`src/rtl/uart_temp_report_tx.sv`:
```
// Multi-channel temperature reporter: snapshots signed fixed-point words, formats them as
// "Tk=sDDD.DC" ASCII fields separated by spaces and ending in CR LF, and sends the line over a UART.
module uart_temp_report_tx #(
  parameter int unsigned CLK_FREQ  = 100_000_000,
  parameter int unsigned BAUD      = 115200,
  parameter int unsigned CHANNELS  = 1,
  parameter int unsigned DATA_W    = 16,
  parameter int unsigned FRAC_BITS = 4,
  parameter int unsigned PARITY    = 0,
  parameter int unsigned STOP_BITS = 1
) (
  input  logic                       clk,
  input  logic                       rst,
  input  logic                       en,
  input  logic                       send,
  input  logic [CHANNELS*DATA_W-1:0] data,
  output logic                       ready,
  output logic                       done,
  output logic                       tx
);
  localparam int unsigned BaudDiv  = CLK_FREQ / BAUD;
  localparam int unsigned BaudW    = BaudDiv > 1 ? $clog2(BaudDiv) : 1;
  localparam int unsigned FieldLen = FRAC_BITS > 0 ? 10 : 8;
  localparam int unsigned PosW     = $clog2(FieldLen);
  localparam int unsigned ChW      = CHANNELS > 1 ? $clog2(CHANNELS) : 1;
  localparam logic [DATA_W-1:0] FracMask = DATA_W'((64'd1 << FRAC_BITS) - 64'd1);

  typedef enum logic [2:0] {
    StIdle, StConv, StStart, StData, StParity, StStop, StDone
  } state_e;

  state_e                     state_q, state_d;
  logic [CHANNELS*DATA_W-1:0] data_q, data_d;
  logic [ChW-1:0]             ch_q, ch_d, tx_ch_q, tx_ch_d;
  logic [3:0]                 step_q, step_d, pos_q, pos_d;
  logic [9:0]                 bin_q, bin_d;
  logic [11:0]                bcd_q, bcd_d;
  logic [3:0]                 tenths_q, tenths_d;
  logic                       sign_q, sign_d, par_q, par_d, tail_q, tail_d;
  logic                       abort_q, abort_d, stop_q, stop_d;
  logic [BaudW-1:0]           baud_q, baud_d;
  logic [2:0]                 bit_q, bit_d;
  logic [7:0]                 shreg_q, shreg_d;

  logic [7:0]        buf_q [CHANNELS][FieldLen];
  logic [7:0]        field [FieldLen];
  logic              buf_we;
  logic [DATA_W-1:0] word, mag;
  logic [31:0]       int_val;
  logic [3:0]        tenths_val;
  logic [7:0]        cur_char;
  logic              baud_end, last_char, accept;

  function automatic logic [11:0] dd_adjust(input logic [11:0] b);
    logic [11:0] r;
    r = b;
    for (int i = 0; i < 3; i++) begin
      if (r[i*4 +: 4] >= 4'd5) r[i*4 +: 4] = r[i*4 +: 4] + 4'd3;
    end
    return r;
  endfunction

  always_comb begin
    word = '0;
    for (int k = 0; k < CHANNELS; k++) begin
      if (ch_q == ChW'(k)) word = data_q[k*DATA_W +: DATA_W];
    end
  end

  // Unsigned magnitude: the most negative word maps to 2^(DATA_W-1) without overflow.
  assign mag        = word[DATA_W-1] ? (~word) + DATA_W'(1) : word;
  assign int_val    = 32'(mag >> FRAC_BITS);
  assign tenths_val = 4'((32'(mag & FracMask) * 32'd10) >> FRAC_BITS);

  assign field[0] = "T";
  assign field[1] = 8'h30 + 8'(ch_q);
  assign field[2] = "=";
  assign field[3] = sign_q ? "-" : "+";
  assign field[4] = {4'h3, bcd_q[11:8]};
  assign field[5] = {4'h3, bcd_q[7:4]};
  assign field[6] = {4'h3, bcd_q[3:0]};
  if (FRAC_BITS > 0) begin : g_frac
    assign field[7] = ".";
    assign field[8] = {4'h3, tenths_q};
    assign field[9] = "C";
  end else begin : g_int
    assign field[7] = "C";
  end

  always_ff @(posedge clk) begin
    if (buf_we) begin
      for (int j = 0; j < FieldLen; j++) buf_q[ch_q][j] <= field[j];
    end
  end

  // Slot FieldLen of a channel is the separator; the tail holds CR then LF.
  always_comb begin
    cur_char = 8'h20;
    if (tail_q) cur_char = pos_q[0] ? 8'h0A : 8'h0D;
    else if (pos_q != 4'(FieldLen)) cur_char = buf_q[tx_ch_q][pos_q[PosW-1:0]];
  end

  assign ready     = (state_q == StIdle) || (state_q == StDone);
  assign done      = (state_q == StDone);
  assign accept    = send & en & ready;
  assign baud_end  = (baud_q == BaudW'(BaudDiv - 1));
  assign last_char = tail_q & pos_q[0];

  always_comb begin
    case (state_q)
      StStart:  tx = 1'b0;
      StData:   tx = shreg_q[0];
      StParity: tx = par_q;
      default:  tx = 1'b1;
    endcase
  end

  always_comb begin
    state_d  = state_q;
    data_d   = data_q;
    ch_d     = ch_q;
    step_d   = step_q;
    bin_d    = bin_q;
    bcd_d    = bcd_q;
    tenths_d = tenths_q;
    sign_d   = sign_q;
    par_d    = par_q;
    tail_d   = tail_q;
    abort_d  = abort_q;
    stop_d   = stop_q;
    baud_d   = baud_q;
    bit_d    = bit_q;
    shreg_d  = shreg_q;
    tx_ch_d  = tx_ch_q;
    pos_d    = pos_q;
    buf_we   = 1'b0;

    if (!en && (state_q inside {StStart, StData, StParity, StStop})) abort_d = 1'b1;

    unique case (state_q)
      StIdle, StDone: begin
        state_d = StIdle;
        if (accept) begin
          state_d = StConv;
          data_d  = data;
          ch_d    = '0;
          step_d  = '0;
          tx_ch_d = '0;
          pos_d   = '0;
          tail_d  = 1'b0;
          abort_d = 1'b0;
        end
      end
      StConv: begin
        if (!en) begin
          state_d = StIdle;
        end else if (step_q == 4'd0) begin
          sign_d = word[DATA_W-1];
          bcd_d  = '0;
          if (int_val > 32'd999) begin
            bin_d    = 10'd999;
            tenths_d = 4'd9;
          end else begin
            bin_d    = int_val[9:0];
            tenths_d = tenths_val;
          end
          step_d = 4'd1;
        end else if (step_q <= 4'd10) begin
          {bcd_d, bin_d} = {dd_adjust(bcd_q), bin_q} << 1;
          step_d = step_q + 4'd1;
        end else begin
          buf_we = 1'b1;
          step_d = '0;
          if (ch_q == ChW'(CHANNELS - 1)) begin
            state_d = StStart;
            baud_d  = '0;
          end else begin
            ch_d = ch_q + ChW'(1);
          end
        end
      end
      StStart: begin
        baud_d = baud_q + BaudW'(1);
        if (baud_end) begin
          baud_d  = '0;
          bit_d   = '0;
          shreg_d = cur_char;
          par_d   = (PARITY == 2) ? ~^cur_char : ^cur_char;
          state_d = StData;
        end
      end
      StData: begin
        baud_d = baud_q + BaudW'(1);
        if (baud_end) begin
          baud_d  = '0;
          shreg_d = shreg_q >> 1;
          bit_d   = bit_q + 3'd1;
          if (bit_q == 3'd7) begin
            stop_d  = 1'b0;
            state_d = (PARITY != 0) ? StParity : StStop;
          end
        end
      end
      StParity: begin
        baud_d = baud_q + BaudW'(1);
        if (baud_end) begin
          baud_d  = '0;
          stop_d  = 1'b0;
          state_d = StStop;
        end
      end
      StStop: begin
        baud_d = baud_q + BaudW'(1);
        if (baud_end) begin
          baud_d = '0;
          if (stop_q != 1'(STOP_BITS - 1)) begin
            stop_d = 1'b1;
          end else if (abort_q || !en) begin
            state_d = StIdle;
          end else if (last_char) begin
            state_d = StDone;
          end else begin
            state_d = StStart;
            if (tail_q) begin
              pos_d = 4'd1;
            end else if (pos_q == 4'(FieldLen - 1) && tx_ch_q == ChW'(CHANNELS - 1)) begin
              tail_d = 1'b1;
              pos_d  = '0;
            end else if (pos_q == 4'(FieldLen)) begin
              tx_ch_d = tx_ch_q + ChW'(1);
              pos_d   = '0;
            end else begin
              pos_d = pos_q + 4'd1;
            end
          end
        end
      end
      default: state_d = StIdle;
    endcase
  end

  always_ff @(posedge clk or posedge rst) begin
    if (rst) begin
      state_q  <= StIdle;
      data_q   <= '0;
      ch_q     <= '0;
      step_q   <= '0;
      bin_q    <= '0;
      bcd_q    <= '0;
      tenths_q <= '0;
      sign_q   <= 1'b0;
      par_q    <= 1'b0;
      tail_q   <= 1'b0;
      abort_q  <= 1'b0;
      stop_q   <= 1'b0;
      baud_q   <= '0;
      bit_q    <= '0;
      shreg_q  <= '0;
      tx_ch_q  <= '0;
      pos_q    <= '0;
    end else begin
      state_q  <= state_d;
      data_q   <= data_d;
      ch_q     <= ch_d;
      step_q   <= step_d;
      bin_q    <= bin_d;
      bcd_q    <= bcd_d;
      tenths_q <= tenths_d;
      sign_q   <= sign_d;
      par_q    <= par_d;
      tail_q   <= tail_d;
      abort_q  <= abort_d;
      stop_q   <= stop_d;
      baud_q   <= baud_d;
      bit_q    <= bit_d;
      shreg_q  <= shreg_d;
      tx_ch_q  <= tx_ch_d;
      pos_q    <= pos_d;
    end
  end

endmodule
```
`config.mk`:
```
export PLATFORM = asap7
export DESIGN_NAME = uart_temp_report_tx
export DESIGN_NICKNAME = d
export VERILOG_FILES = /design/src/rtl/uart_temp_report_tx.sv
export SDC_FILE = /design/constraint.sdc
export NUM_CORES = 1
export LEC_CHECK = 0
export BUFFER_PORTS_ARGS = -buffer_cell BUFx2_ASAP7_75t_R
export CAP_MARGIN = 40
export CELL_PAD_IN_SITES_DETAIL_PLACEMENT = 1
export CELL_PAD_IN_SITES_GLOBAL_PLACEMENT = 2
export CORE_MARGIN = 1
export CORE_UTILIZATION = 30
export CORNER = TC
export DETAILED_ROUTE_END_ITERATION = 12
export GPL_TIMING_DRIVEN = 0
export MAX_ROUTING_LAYER = M5
export PLACE_DENSITY_LB_ADDON = 0.1
export SYNTH_ARGS = -nofsm -noshare
export SYNTH_HDL_FRONTEND = slang
export SYNTH_SLANG_ARGS = --single-unit
export TNS_END_PERCENT = 5
```
`constraint.sdc`:
```
# times in ps, capacitances in fF
create_clock -name clk -period 910 [get_ports clk]
set_input_delay 136.5 -clock clk [delete_from_list [all_inputs] [get_ports clk]]
set_output_delay 136.5 -clock clk [all_outputs]
set_load 3 [all_outputs]
```
# Yosys cells after proc, flatten, opt, wreduce, memory -nomap -nowiden
# Memories as Yosys holds them, arrays and structs flattened.
# Index checks and enable logic that the tools add are counted.
dict set report word_totals {
  input_bits 20
  elab_cells 207
  output_inout_bits 3
  n_memories 1
  ramBits 26
  reg_bits 81
}
dict set report classes {
  n_addsub 11
  n_mux 102
  mul 1
  eq_ne 30
  order_cmp 6
  n_bitwise 6
  n_reduce_logical 33
}
# name depth word_bits read_ports rd_clocked_by_memory_dff wr line_no
set mem_list {}
lappend mem_list {buf_q 1 26 1 0 6 45} ;# logic [7:0] buf_q [CHANNELS][FieldLen];
# op count
set op_table {}
lappend op_table {{$mux W26} 4}
lappend op_table {{$mux W10} 8}
lappend op_table {{$reduce_or A26 Y1 const A} 3}
lappend op_table {{$mux W4} 14}
lappend op_table {{$mux W3} 17}
lappend op_table {{$mux W8} 6}
lappend op_table {{$mux W1} 33}
lappend op_table {{$bmux W8 S4} 1}
lappend op_table {{$mux W16} 2}
lappend op_table {{$ne A2 B2 Y1 const B} 14}
lappend op_table {{$reduce_or A26 Y1} 1}
lappend op_table {{$mux W12} 2}
lappend op_table {{$pmux W10 S2} 1}
lappend op_table {{$pmux W3 S6} 1}
lappend op_table {{$reduce_and A9 Y1} 2}
lappend op_table {{$add A16 B1 Y16 const B} 1}
lappend op_table {{$not A16 Y16} 1}
lappend op_table {{$pmux W4 S2} 2}
lappend op_table {{$pmux W8 S2} 1}
lappend op_table {{$reduce_and A5 Y1} 3}
lappend op_table {{$eq A3 B3 Y1 const B} 4}
lappend op_table {{$ge A4 B3 Y1 const B} 3}
lappend op_table {{$gt A12 B10 Y1 const B} 1}
lappend op_table {{$reduce_and A3 Y1} 4}
lappend op_table {{37 further kinds} 60}

# Logic depth before layout (Yosys ltp)
# Gate-level depths: netlist (run 1).
dict set report depth {
  ltp_word 12
  ltp_mapped 9
  mapped_depth_nobuf 7
}

# Worst setup path after synthesis (run 1)
# Ideal clock, no wire load.
dict set report synth_path {
  path_kind {input to register}
  from {input en}
  to {register baud_q[7]}
  path_slack_ps 520.8
  arrival_ps 370.4
  setup_time_ps 18.8
  stages 8
  required_ps 891.2
  path_buffers 1
  cell_sequence {BUFx6f INVx1 OR4x1 OA21x2 OR4x1 OR3x1 XOR2x2 AND2x2}
}
dict set report synth_between {
  elab_chain_len 2
}
# item line_no
set synth_lines {}
lappend synth_lines {{from (decl)} 14} ;# input logic en,
lappend synth_lines {{$ne A2 B2 Y1 (no source line)} n/a}
lappend synth_lines {{$reduce_and A5 Y1 (no source line)} n/a}
lappend synth_lines {{to (signal assigned)} 274} ;# baud_q <= baud_d;
lappend synth_lines {{to (decl)} 41} ;# logic [BaudW-1:0] baud_q, baud_d;
# Every way passes these cells.
# A chain may end at the register's enable or synchronous reset.

# Worst setup path in the final report (run 1)
dict set report layout_path {
  from {register state_q[2]}
  to {output tx}
}
dict set report layout_between {
  elab_chain_len 2
  elab_cells_between_ends 4
  cone_classes {eq/ne (3); mux (1)}
}
# item line_no
set layout_lines {}
lappend layout_lines {{from (decl)} 32} ;# state_e state_q, state_d;
lappend layout_lines {{from (signal assigned)} 244} ;# state_q <= StIdle;
lappend layout_lines {{from (signal assigned)} 262} ;# state_q <= state_d;
lappend layout_lines {{$eq A3 B3 Y1 / $eq A3 B2 Y1 (equally long branches)} 110} ;# case (state_q)
lappend layout_lines {{$pmux W1 S3 *} 110}
lappend layout_lines {{to (decl)} 19} ;# output logic tx
# Mark *: on every way between the ends. The rest lies on a longest branch, timed or not.

==> results of run 1 <==
-- synthesized netlist by cell type --
cell type	n
OR2x2	15
INVx1	46
BUFx6f	2
AO21x2	2
AO21x1	58
OAI21x1	21
AND2x4	1
OR3x1	36
AND4x2	1
INVx2	2
AOI21x1	21
AND4x1	22
OA21x2	45
XNOR2x2	15
OR4x2	1
OA211x2	11
BUFx2	38
AO22x1	3
DFFHQNx1	18
OA22x2	2
TIEHIx1	1
AO22x2	1
NOR3x1	3
DFFASRHQNx1	78
MAJx2	1
OR5x1	1
AND3x1	33
AO32x1	10
AO211x2	1
OAI22x1	6
BUFx3	1
OR4x1	14
AOI211x1	2
NAND2x1	33
AND5x1	4
NOR2x1	19
AND2x2	32
AOI22x1	1
XOR2x2	7
AOI221x1	2
NAND3x1	2
-- stage by stage --
step           setup WS, ps  power (mW)  hold slack (ps)  area [um2]
6_report                499       0.591             51.8        94.8
5_1_grt                 486       0.618             53.5        94.8
4_1_cts                 496       0.597             52.6        94.8
3_5_place_dp            504       0.517             53.3        92.9
3_3_place_gp            473       0.513             52.9        92.5
2_1_floorplan           521       0.470             50.1        87.4
-- sequential cells by signal (all words and copies together), names as in the netlist --
register,flops
buf_q,18
data_q,16
bcd_q,12
baud_q,10
bin_q,10
shreg_q,7
pos_q,4
step_q,4
tenths_q,4
bit_q,3
state_q,3
abort_q,1
par_q,1
sign_q,1
tail_q,1
tx_ch_q,1
-- kinds of logic (layout without fill, tap and decap cells) --
logic type | count (synthesis) | in the layout | synth area share
flip-flops | 96 | 96 | 0.415
XOR/XNOR | 22 | 22 | 0.0420
buffers and inverters | 89 | 127 | 0.0628
adder cells (fa/ha/maj) | 1 | 1 | 0.00156
other | 1 | 78 | 0.000521
AND/OR/NAND/NOR | 217 | 217 | 0.240
AO/OA/AOI/OAI | 186 | 186 | 0.239
-- power by group through the flow --
stage          combinational [mW]  clock [mW]  sequential (mW)
2_1_floorplan               0.275           0            0.194
3_3_place_gp                0.312           0            0.201
3_5_place_dp                0.316           0            0.201
4_1_cts                     0.317      0.0827            0.197
5_1_grt                     0.332      0.0859            0.200
6_report                    0.314      0.0804            0.196
-- metal layers --
metal | vias to the layer above | routed length [um] | track usage
M4 | 34 | 72 | 0.0106
M7 | - | 0 | -
M6 | 0 | 0 | -
M5 | 0 | 36 | 0.0169
M1 | 2294 | - | -
M2 | 3424 | 875 | 0.169
M3 | 138 | 925 | 0.133
-- path summary, 6_finish.rpt --
kind | from | endpoint
min | buf_q[0][6] | buf_q[0][6]
max reg2reg | data_q[1] | tenths_q[2]
min reg2reg | buf_q[0][6] | buf_q[0][6]
min in group asynchronous | rst | data_q[12]
max in group asynchronous | rst | shreg_q[6]
max | state_q[2] | tx
-- cell type report --
type                    instances  area (um2)  area share
repair buffers                 22        1.97      0.0208
flip-flops and latches         96        34.8       0.367
inverters                      48        2.16      0.0228
plain buffers                  41        3.15      0.0332
tie cells                      78        3.41      0.0360
multi-input cells             426        43.9       0.462
clock inverters                 3       0.248     0.00261
clock buffers                  13        1.68      0.0177
well taps                     122        3.56      0.0375
-- worst max-delay path: cells and delay by family (launching register included) --
kind                   cells  cell delay (ps)
flip-flops                 1               90
buffers and inverters      2               56
AO/OA/AOI/OAI              2               31
AND/OR/NAND/NOR            1               29
==> summary.md, run 1 <==
| Metric | Value |
|---|---|
| Status | completed |
| Switch share | 0.413 |
| Largest net degree at the start of global routing | 44 |
| Initial Util | 0.306 |
| Final ANT Viol Nets | 0 |
| Power Internal | approximately 350 uW |
| DIE HEIGHT | around 19 um |
| Vias per inst | around 6.9 |
| Commonest cells after routing, fill and taps aside | DFFASRHQNx1 (78), TIEHIx1 (78), BUFx2 (59) |
| Gr ovfl total | 0 |
| Post-DP HPWL | ~1.4 mm |
| Seq/Total Area, Yosys | 0.415 |
| Vias in the first global route | 5738 |
| Worst min-delay path class | register to register |
| Fmax | 2.44 GHz |
| Final core occ | 0.345 |
| Clock sink count | between 90 and 100 |
| Pleak | ~73 nW |
| First-pass GRT wire length | 3.01 mm |
| Unique masters post-synth | 41 |
| Max stage delay on crit path | ~90 ps |
| Slowest CP cell | DFFASRHQNx1 |
| Fillcell total | approximately 1600 |
| CTS buffer count | 9 |
| Worst EP arrival | roughly 270 ps |
| GRT Util Overall | 0.0880 |
| Final Max Tran Viols | 0 |
| CP Cell Sequence | INVx2 -> AND3x1 -> OA21x2 -> AOI21x1 -> BUFx2 |
| Worst path required time | 774 ps |
| Max-cap violations | 0 |
| #FFs+latches synth | 96 |
| Final GP Congestion | around 0.58 |
| Largest area contributor in the netlist | DFFASRHQNx1 |
| Synth warnings | 1 |
| Sequential fraction of design power | 0.332 |
| Clock Power Share | 0.136 |
| VDD IR max | 2.39 mV |
| Finished Layout Cells | approximately 850 |
| Minimum clock period after layout | 411 ps |
| Synth top area share | 0.352 |
| Cells after Synth | about 610 |
| N_diodes | 0 |
| PostCTS Resize Cnt | 0 |
| Layout area overhead | 12.9% |
| Post-route DRC violation count | 0 |
| Worst-path fanout max | 8 |
| RSZ-0062 raised after global routing | no |
| Num ports | 23 |
| Postcts setup bufs | 0 |
| Synthesized area | 84.0 um2 |
| Final net count | ~740 |
| Drt wl/cell | 2.25 um |
| Clock Path Buffers | 2 |
| Iter 0 DRT Violations | 100 |
| DIE AREA | 351 um2 |
| Hold path cells | 1 |
| H-tree depth | 3 |
| Vias | 5890 |
| Net Switching | approximately 240 uW |
| Final setup viols | 0 |
| TritonCTS clock tree | done |
| Period utilization | 0.451 |
| Clock root buffer | BUFx4 |
| Critical Path Source Type | register |
| R2r worst-path depth | 8 |
| Crit path kind | register to primary output |
| IO buf count | 21 |
| Least-Margin Pin Slew | approximately 130 ps |
| Cts hold-fix bufs | 0 |
| Reg2Reg Setup Slack | between 500 and 600 ps |
| Rows | 61 |
| DRT Pass-1 Iters | 4 |
| Rel. slew slack | 0.595 |
| PD cells | 6230 mW/mm2 |
| Worst-skew pair later-pin latency | 68 ps |
| Clk slew on worst S/H paths | ~29 ps |
| Core box area | approximately 270 um2 |
| Setup TNS | 0 ps |
| Share of cells above drive strength 1 | 0.298 |
| Crit end category | primary output |
| Drt total wl | between 1.5 and 2 mm |
| Fin. Hold Viols | 0 |
| Skew final | between 6 and 7 ps |
| Placed instance count | roughly 830 |
| Die X | between 15 and 20 um |
| Syn_area_per_cell | ~0.14 um2 |
| Comb power frac | 0.532 |
| Synth top area cells | DFFASRHQNx1 (35%), DFFHQNx1 (6.2%), AO21x1 (6.0%) |
(Power assumes the default switching activity.)
==> inputs of run 2 (changes only) <==
ABC_AREA = 1   (was default)
clock period = 390 ps   (was 910 ps; I/O delays follow)
==> run 2 against run 1 <==
Effect of this change: die area up 8.2%; largest power group unchanged; global-route usage down 0.46 points; critical endpoint is now ready; via count up 2.0%; total power rose to 2.9 times the previous value.
==> summary.md, run 2 <==
| Metric | Value |
|---|---|
| Largest net degree at the start of global routing | 44 (unchanged) |
| PostCTS Resize Cnt | 0 (unchanged) |
| Crit path kind | register to primary output (unchanged) |
| Worst EP arrival | 308 ps (was 274 ps) |
| DRT Pass-1 Iters | 4 (unchanged) |
| CP Cell Sequence | OR3x2 -> AND3x4 -> NAND2x2 -> INVx4 -> BUFx2 (was INVx2 -> AND3x1 -> OA21x2 -> AOI21x1 -> BUFx2) |
| Max stage delay on crit path | 86 ps (was 90 ps) |
| Clk slew on worst S/H paths | 30 ps (was 29 ps) |
| M4 Wirelength | 45 um (was 72 um) |
| Final ANT Viol Nets | 0 (unchanged) |
| Top flop regs | buf_q (18), data_q (16), bcd_q (12) (unchanged) |
| PD cells | 16400 mW/mm2 (was 6230 mW/mm2) |
| Clock Power Share | 0.106 (was 0.136) |
| Sequential fraction of design power | 0.299 (was 0.332) |
| Post-DP HPWL | 1.51 mm (was 1.41 mm) |
| First-pass GRT wire length | 3.13 mm (was 3.01 mm) |
| Num ports | 23 (unchanged) |
| DIE HEIGHT | 19.5 um (was 18.7 um) |
| Drt wl/cell | 2.07 um (was 2.25 um) |
| CTS buffer count | 9 (unchanged) |
| #FFs+latches synth | 96 (unchanged) |
| Iter 0 DRT Violations | 105 (was 100) |
| Final GP Congestion | 0.589 (was 0.584) |
| Vias per inst | 6.40 (was 6.94) |
| Max-cap violations | 0 (unchanged) |
| Fmax | ~2.7 GHz |
| Max Used Layer | M5 (unchanged) |
| Cts hold-fix bufs | 0 (unchanged) |
| Worst-path fanout max | 7 (was 8) |
| Final Max Tran Viols | 0 (unchanged) |
| Skew final | 4.99 ps (was 6.06 ps) |
| Die X | 19.5 um (was 18.7 um) |
| Final net count | 826 (was 742) |
| Final core occ | 0.341 (was 0.345) |
| Vias in the first global route | 6005 (was 5738) |
| GRT Util Overall | 0.0835 (was 0.0880) |
| Worst min-delay path class | input port to register (was register to register) |
| Final setup viols | 0 (unchanged) |
| RSZ-0062 raised after global routing | no (unchanged) |
| Critical Path Source Type | register (unchanged) |
| Largest area contributor in the netlist | DFFASRHQNx1 (unchanged) |
| Comb power frac | 0.596 (was 0.532) |
| M2 WL | 844 um (was 875 um) |
| VDD IR max | 3.08 mV (was 2.39 mV) |
| Rel. slew slack | 0.608 (was 0.595) |
| Primary FF master, synth | DFFASRHQNx1 (unchanged) |
| Biggest register | buf_q (unchanged) |
| Synthesized area | 91.7 um2 (was 84.0 um2) |
| Power Internal | 903 uW (was 347 uW) |
| Total power | 1.69 mW (was 591 uW) |
| Net Switching | 783 uW (was 244 uW) |
| Syn_area_per_cell | 0.132 um2 (was 0.137 um2) |
| Ys async rst share | 0.813 (unchanged) |
| TritonCTS clock tree | done (unchanged) |
| N_diodes | 0 (unchanged) |
| Fillcell total | 1761 (was 1583) |
| Synth top area share | 0.322 (was 0.352) |
| Postcts setup bufs | 0 (unchanged) |
| Share of cells above drive strength 1 | 0.223 (was 0.298) |
| Least-Margin Pin Slew | 125 ps (was 130 ps) |
| Gr ovfl total | 0 (unchanged) |
| Worst path required time | 332 ps (was 774 ps) |
| Crit end category | primary output (unchanged) |
| Max reg flops | 18 (unchanged) |
| Post-route DRC violation count | 0 (unchanged) |
| Initial Util | 0.304 (was 0.306) |
| Worst-skew pair later-pin latency | 68 ps (about the same) |
| Rows | 64 (was 61) |
| Slowest CP cell | DFFASRHQNx1 (unchanged) |
| Unique masters post-synth | 45 (was 41) |
| Fin. Hold Viols | 0 (unchanged) |
| Clock root buffer | BUFx4 (unchanged) |
| Seq/Total Area, Yosys | 0.380 (was 0.415) |
| Status | completed (unchanged) |
| Synth warnings | 1 (unchanged) |
| IO buf count | 21 (unchanged) |
| Most common cell in the netlist | NOR2x1 (was DFFASRHQNx1) |
| Synth top area cells | DFFASRHQNx1 (32%), NOR2x1 (8.2%), NAND2x1 (6.6%) (was DFFASRHQNx1 (35%), DFFHQNx1 (6.2%), AO21x1 (6.0%)) |
| DIE AREA | 380 um2 (was 351 um2) |
| H-tree depth | 3 (unchanged) |
| Core box area | 301 um2 (was 275 um2) |
| Synth cell count leaders | NOR2x1 (86), INVx1 (80), DFFASRHQNx1 (78) (was DFFASRHQNx1 (78), AO21x1 (58), INVx1 (46)) |
| Period utilization | 0.939 |
| Vias | 6008 (was 5890) |
| Wire length on M3 | 1.02 mm (was 925 um) |
| Layout area overhead | 12.0% (was 12.9%) |
| Drt total wl | 1.94 mm (was 1.91 mm) |
| Cells after Synth | 694 (was 612) |
| Most common cell after layout, fill and taps aside | NOR2x1 |
| Commonest cells after routing, fill and taps aside | NOR2x1 (86), INVx1 (79), DFFASRHQNx1 (78), TIEHIx1 (78), NAND2x1 (69) (was DFFASRHQNx1 (78), TIEHIx1 (78), BUFx2 (59)) |
| Clock Path Buffers | 2 (unchanged) |
| Pleak | 74.9 nW (was 73.4 nW) |
| Minimum clock period after layout | roughly 370 ps |
| Switch share | 0.464 (was 0.413) |
| Clock sink count | 96 (unchanged) |
| Setup TNS | 0 ps (unchanged) |
## run 2: worst paths after layout
check                            start           to  slack, ps  depth (start not counted)
setup / recovery            state_q[2]        ready         24                          5
hold / removal                 data[9]    data_q[9]          9                          2
setup reg to reg             data_q[0]     bin_q[9]         37                         10
hold reg to reg            tenths_q[0]  buf_q[0][0]         52                          1
max in group asynchronous          rst     bcd_q[8]        282                          3
min in group asynchronous          rst    step_q[0]         11                          2
## run 2: layer usage
metal | global-route usage | vias to the layer above
M2 | 0.147 | 3445
M1 | - | 2417
M4 | 0.0109 | 26
M5 | 0.0146 | 0
M7 | - | -
M3 | 0.137 | 120
M6 | - | 0
## run 2: layout make-up
cell class / instances / area (um2) / area share
Sequential cell: 96 / 34.8 / 0.339
Tie cell: 78 / 3.41 / 0.0332
Timing Repair Buffer: 24 / 2.11 / 0.0206
Clock inverter: 3 / 0.277 / 0.00270
Inverter: 100 / 4.87 / 0.0474
Multi-Input combinational cell: 476 / 49.7 / 0.484
Clock buffer: 13 / 1.49 / 0.0145
Buffer: 21 / 2.30 / 0.0224
Tap cell: 128 / 3.73 / 0.0363
## run 2: through the flow
step / hold WS (ps) / instance area (um2) / std cells / worst slack (ps)
4_1_cts: 1.41 / 103 / 937 / 17.2
3_3_place_gp: 53.8 / 100 / 920 / 34.1
3_5_place_dp: 53.7 / 101 / 921 / 32.9
2_1_floorplan: 51.7 / 95.1 / 771 / 65.9
5_1_grt: 1.24 / 103 / 939 / 9.64
6_report: 8.57 / 103 / 939 / 23.7
## run 2: logic make-up after synthesis
family,after synthesis,share of synthesized area
buf+inv,121,0.0779
flops,96,0.380
simple gates,239,0.248
xor+xnor,19,0.0332
other cells,1,0.000477
compound gates,218,0.261
## run 2: critical path, delay by kind of cell, from the launching register on
kind	cells	cell delay (ps)
DFF	1	86
and+or+nand+nor	3	117
buffers and inverters	2	34
## run 2: power groups by stage
stage	Combinational, mW	Clock [mW]	Sequential [mW]
3_5_place_dp	1.01	0	0.516
2_1_floorplan	0.904	0	0.501
3_3_place_gp	1.00	0	0.515
5_1_grt	1.06	0.192	0.513
6_report	1.00	0.178	0.504
4_1_cts	1.02	0.184	0.506
==> inputs of run 3 (changes only) <==
BUFFER_PORTS_ARGS = default   (was -buffer_cell BUFx2_ASAP7_75t_R)
CTS_BUF_LIST = BUFx8_ASAP7_75t_R   (was default)
DONT_BUFFER_PORTS = 1   (was default)
==> run 3 against run 2 <==
Effect of this change: maximum frequency up 5.2%; largest cell class unchanged; via count down 2.1%; routed wire length down 1.4%.
==> summary.md, run 3 (same netlist as run 2, synthesis figures left out) <==
| Metric | Value |
|---|---|
| Comb power frac | 0.589 (was 0.596) |
| Clock Power Share | 0.112 (was 0.106) |
| Sequential fraction of design power | 0.299 (about the same) |
| N_diodes | 0 (unchanged) |
| RSZ-0062 raised after global routing | no (unchanged) |
| PD cells | 16600 mW/mm2 (was 16400 mW/mm2) |
| Die X | 19.5 um (unchanged) |
| Rel. slew slack | 0.720 (was 0.608) |
| Max-cap violations | 0 (unchanged) |
| Commonest cells after routing, fill and taps aside | NOR2x1 (86), INVx1 (83), DFFASRHQNx1 (78), TIEHIx1 (78), NAND2x1 (69) (was NOR2x1 (86), INVx1 (79), DFFASRHQNx1 (78), TIEHIx1 (78), NAND2x1 (69)) |
| Worst-path fanout max | 8 (was 7) |
| Core box area | 301 um2 (unchanged) |
| Vias | 5880 (was 6008) |
| H-tree depth | 3 (unchanged) |
| Worst path required time | 428 ps (was 332 ps) |
| Fmax | 2.87 GHz (was 2.73 GHz) |
| Worst min-delay path class | input port to register (unchanged) |
| Area of the multi-input gates | 49.7 um2 (unchanged) |
| FF+latch area | 34.8 um2 (unchanged) |
| Clock Path Buffers | 2 (unchanged) |
| Finished Layout Cells | 918 (was 939) |
| Worst EP arrival | 386 ps (was 308 ps) |
| Minimum clock period after layout | 348 ps (was 366 ps) |
| Vias per inst | 6.41 (was 6.40) |
| Final setup viols | 0 (unchanged) |
| CP Cell Sequence | NAND2x2 -> NOR2x1 -> AND2x2 -> AOI21x1 -> XOR2x2 -> NOR3x1 -> INVx1 -> OAI21x1 -> NOR2x1 -> OAI21x1 (was OR3x2 -> AND3x4 -> NAND2x2 -> INVx4 -> BUFx2) |
| PostCTS Resize Cnt | 0 (unchanged) |
| Final Max Tran Viols | 0 (unchanged) |
| DRT Pass-1 Iters | 3 (was 4) |
| GRT Util Overall | 0.0830 (was 0.0835) |
| Crit end category | register (was primary output) |
| Setup TNS | 0 ps (unchanged) |
| Drt wl/cell | 2.08 um (was 2.07 um) |
| Postcts setup bufs | 0 (unchanged) |
| Rows | 64 (unchanged) |
| Hold path cells | 1 (was 2) |
| Fin. Hold Viols | 0 (unchanged) |
| Reg-to-Reg Start | data_q[0] (unchanged) |
| Largest net degree at the start of global routing | 32 (was 44) |
| Num ports | 23 (unchanged) |
| Post-route DRC violation count | 0 (unchanged) |
| Vias in the first global route | 6109 (was 6005) |
| First-pass GRT wire length | 3.13 mm (about the same) |
| Switch share | 0.461 (was 0.464) |
| Endpoint, Worst Hold | data_q[13] (was data_q[9]) |
| Status | completed (unchanged) |
| Final Cell Area | 102 um2 (was 103 um2) |
| Final core occ | 0.337 (was 0.341) |
| Clock root buffer | BUFx8 (was BUFx4) |
| Final ANT Viol Nets | 0 (unchanged) |
| Net Switching | 778 uW (was 783 uW) |
| VDD IR max | 3.17 mV (was 3.08 mV) |
| Cts hold-fix bufs | 1 (was 0) |
| Period utilization | 0.893 (was 0.939) |
| Area post-placement | 99.5 um2 (was 101 um2) |
| Total power | 1.69 mW (about the same) |
| Fillcell total | 1741 (was 1761) |
| Layout area overhead | 10.7% (was 12.0%) |
| Levels on crit path | 10 (was 5) |
| Crit path kind | register to register (was register to primary output) |
| Hold Crit Start | data[13] (was data[9]) |
| Slowest CP cell | DFFASRHQNx1 (unchanged) |
| DIE AREA | 380 um2 (unchanged) |
| Biggest register | buf_q (unchanged) |
| Top flop regs | buf_q (18), data_q (16), bcd_q (12) (unchanged) |
| Max stage delay on crit path | 75 ps (was 86 ps) |
| Placed instance count | 901 (was 921) |
| Clk slew on worst S/H paths | 20 ps (was 30 ps) |
| Buf/Inv on CP | 1 (was 2) |
| Gr ovfl total | 0 (unchanged) |
| Critical Path Source Type | register (unchanged) |
| CTS buffer count | 9 (unchanged) |
| DIE HEIGHT | 19.5 um (unchanged) |
| R2r worst-path depth | 10 (unchanged) |
| Skew final | 4.39 ps (was 4.99 ps) |
| Most common cell after layout, fill and taps aside | NOR2x1 (unchanged) |
| Share of cells above drive strength 1 | 0.197 (was 0.223) |
| Reg2reg end | bin_q[6] (was bin_q[9]) |
| Worst path top cell family by delay | simple AND/OR/NAND/NOR gates (unchanged) |
| Worst-skew pair later-pin latency | 57 ps (was 68 ps) |
| TritonCTS clock tree | done (unchanged) |
| Drt total wl | 1.91 mm (was 1.94 mm) |
| Iter 0 DRT Violations | 77 (was 105) |
| Power Internal | 911 uW (was 903 uW) |
| Final net count | 805 (was 826) |
| Least-Margin Pin Slew | 89.7 ps (was 125 ps) |
| Reg2Reg Setup Slack | 42 ps (was 37 ps) |
| IO buf count | 0 (was 21) |
| Clock sink count | 96 (unchanged) |
| Max reg flops | 18 (unchanged) |
| Initial Util | 0.304 (unchanged) |
| Final GP Congestion | 0.589 (about the same) |
| Post-DP HPWL | 1.52 mm (was 1.51 mm) |
| Pleak | 74.0 nW (was 74.9 nW) |
## run 3: worst max path at each step
| stage | from | end | slack [ps] |
|---|---|---|---|
| finish | data_q[0] | bin_q[6] | 42 |
| global route | data_q[0] | bin_q[6] | 22 |
| CTS | data_q[0] | bin_q[6] | 38 |
| detailed placement | data_q[0] | bin_q[6] | 36 |
| global placement | data_q[0] | bin_q[6] | 41 |
| floorplan | data_q[0] | bin_q[1] | 66 |
## run 3: layer usage
metal / vias up / wire, um / GRT usage
M1: 2375 / - / -
M2: 3381 / 841 / 0.145
M3: 103 / 993 / 0.138
M5: 0 / 28 / 0.0134
M6: 0 / 0 / -
M7: - / 0 / -
M4: 21 / 50 / 0.0116
## run 3: power by group through the flow
| stage | sequential [mW] | clock (mW) | combinational, mW |
|---|---|---|---|
| floorplan | 0.501 | 0 | 0.904 |
| global placement | 0.515 | 0 | 0.994 |
| detailed placement | 0.515 | 0 | 1.01 |
| CTS | 0.508 | 0.193 | 1.01 |
| global route | 0.515 | 0.203 | 1.06 |
| finish | 0.505 | 0.189 | 0.995 |
## run 3: area by class of cell
type / count / area share
multi-input combinational: 476 / 0.490
clock buffer: 9 / 0.0155
clock inverter: 7 / 0.00402
tie: 78 / 0.0336
tap: 128 / 0.0368
inverter: 100 / 0.0480
buffer: 21 / 0.0227
sequential: 96 / 0.343
timing repair buffer: 3 / 0.00704
## run 3: stage by stage
step / hold slack, ps / worst slack [ps]
5_1_grt: 1.11 / 22.5
2_1_floorplan: 51.7 / 65.9
4_1_cts: 1.41 / 38.0
3_5_place_dp: 54.4 / 35.6
6_report: 3.75 / 41.8
3_3_place_gp: 53.9 / 40.6
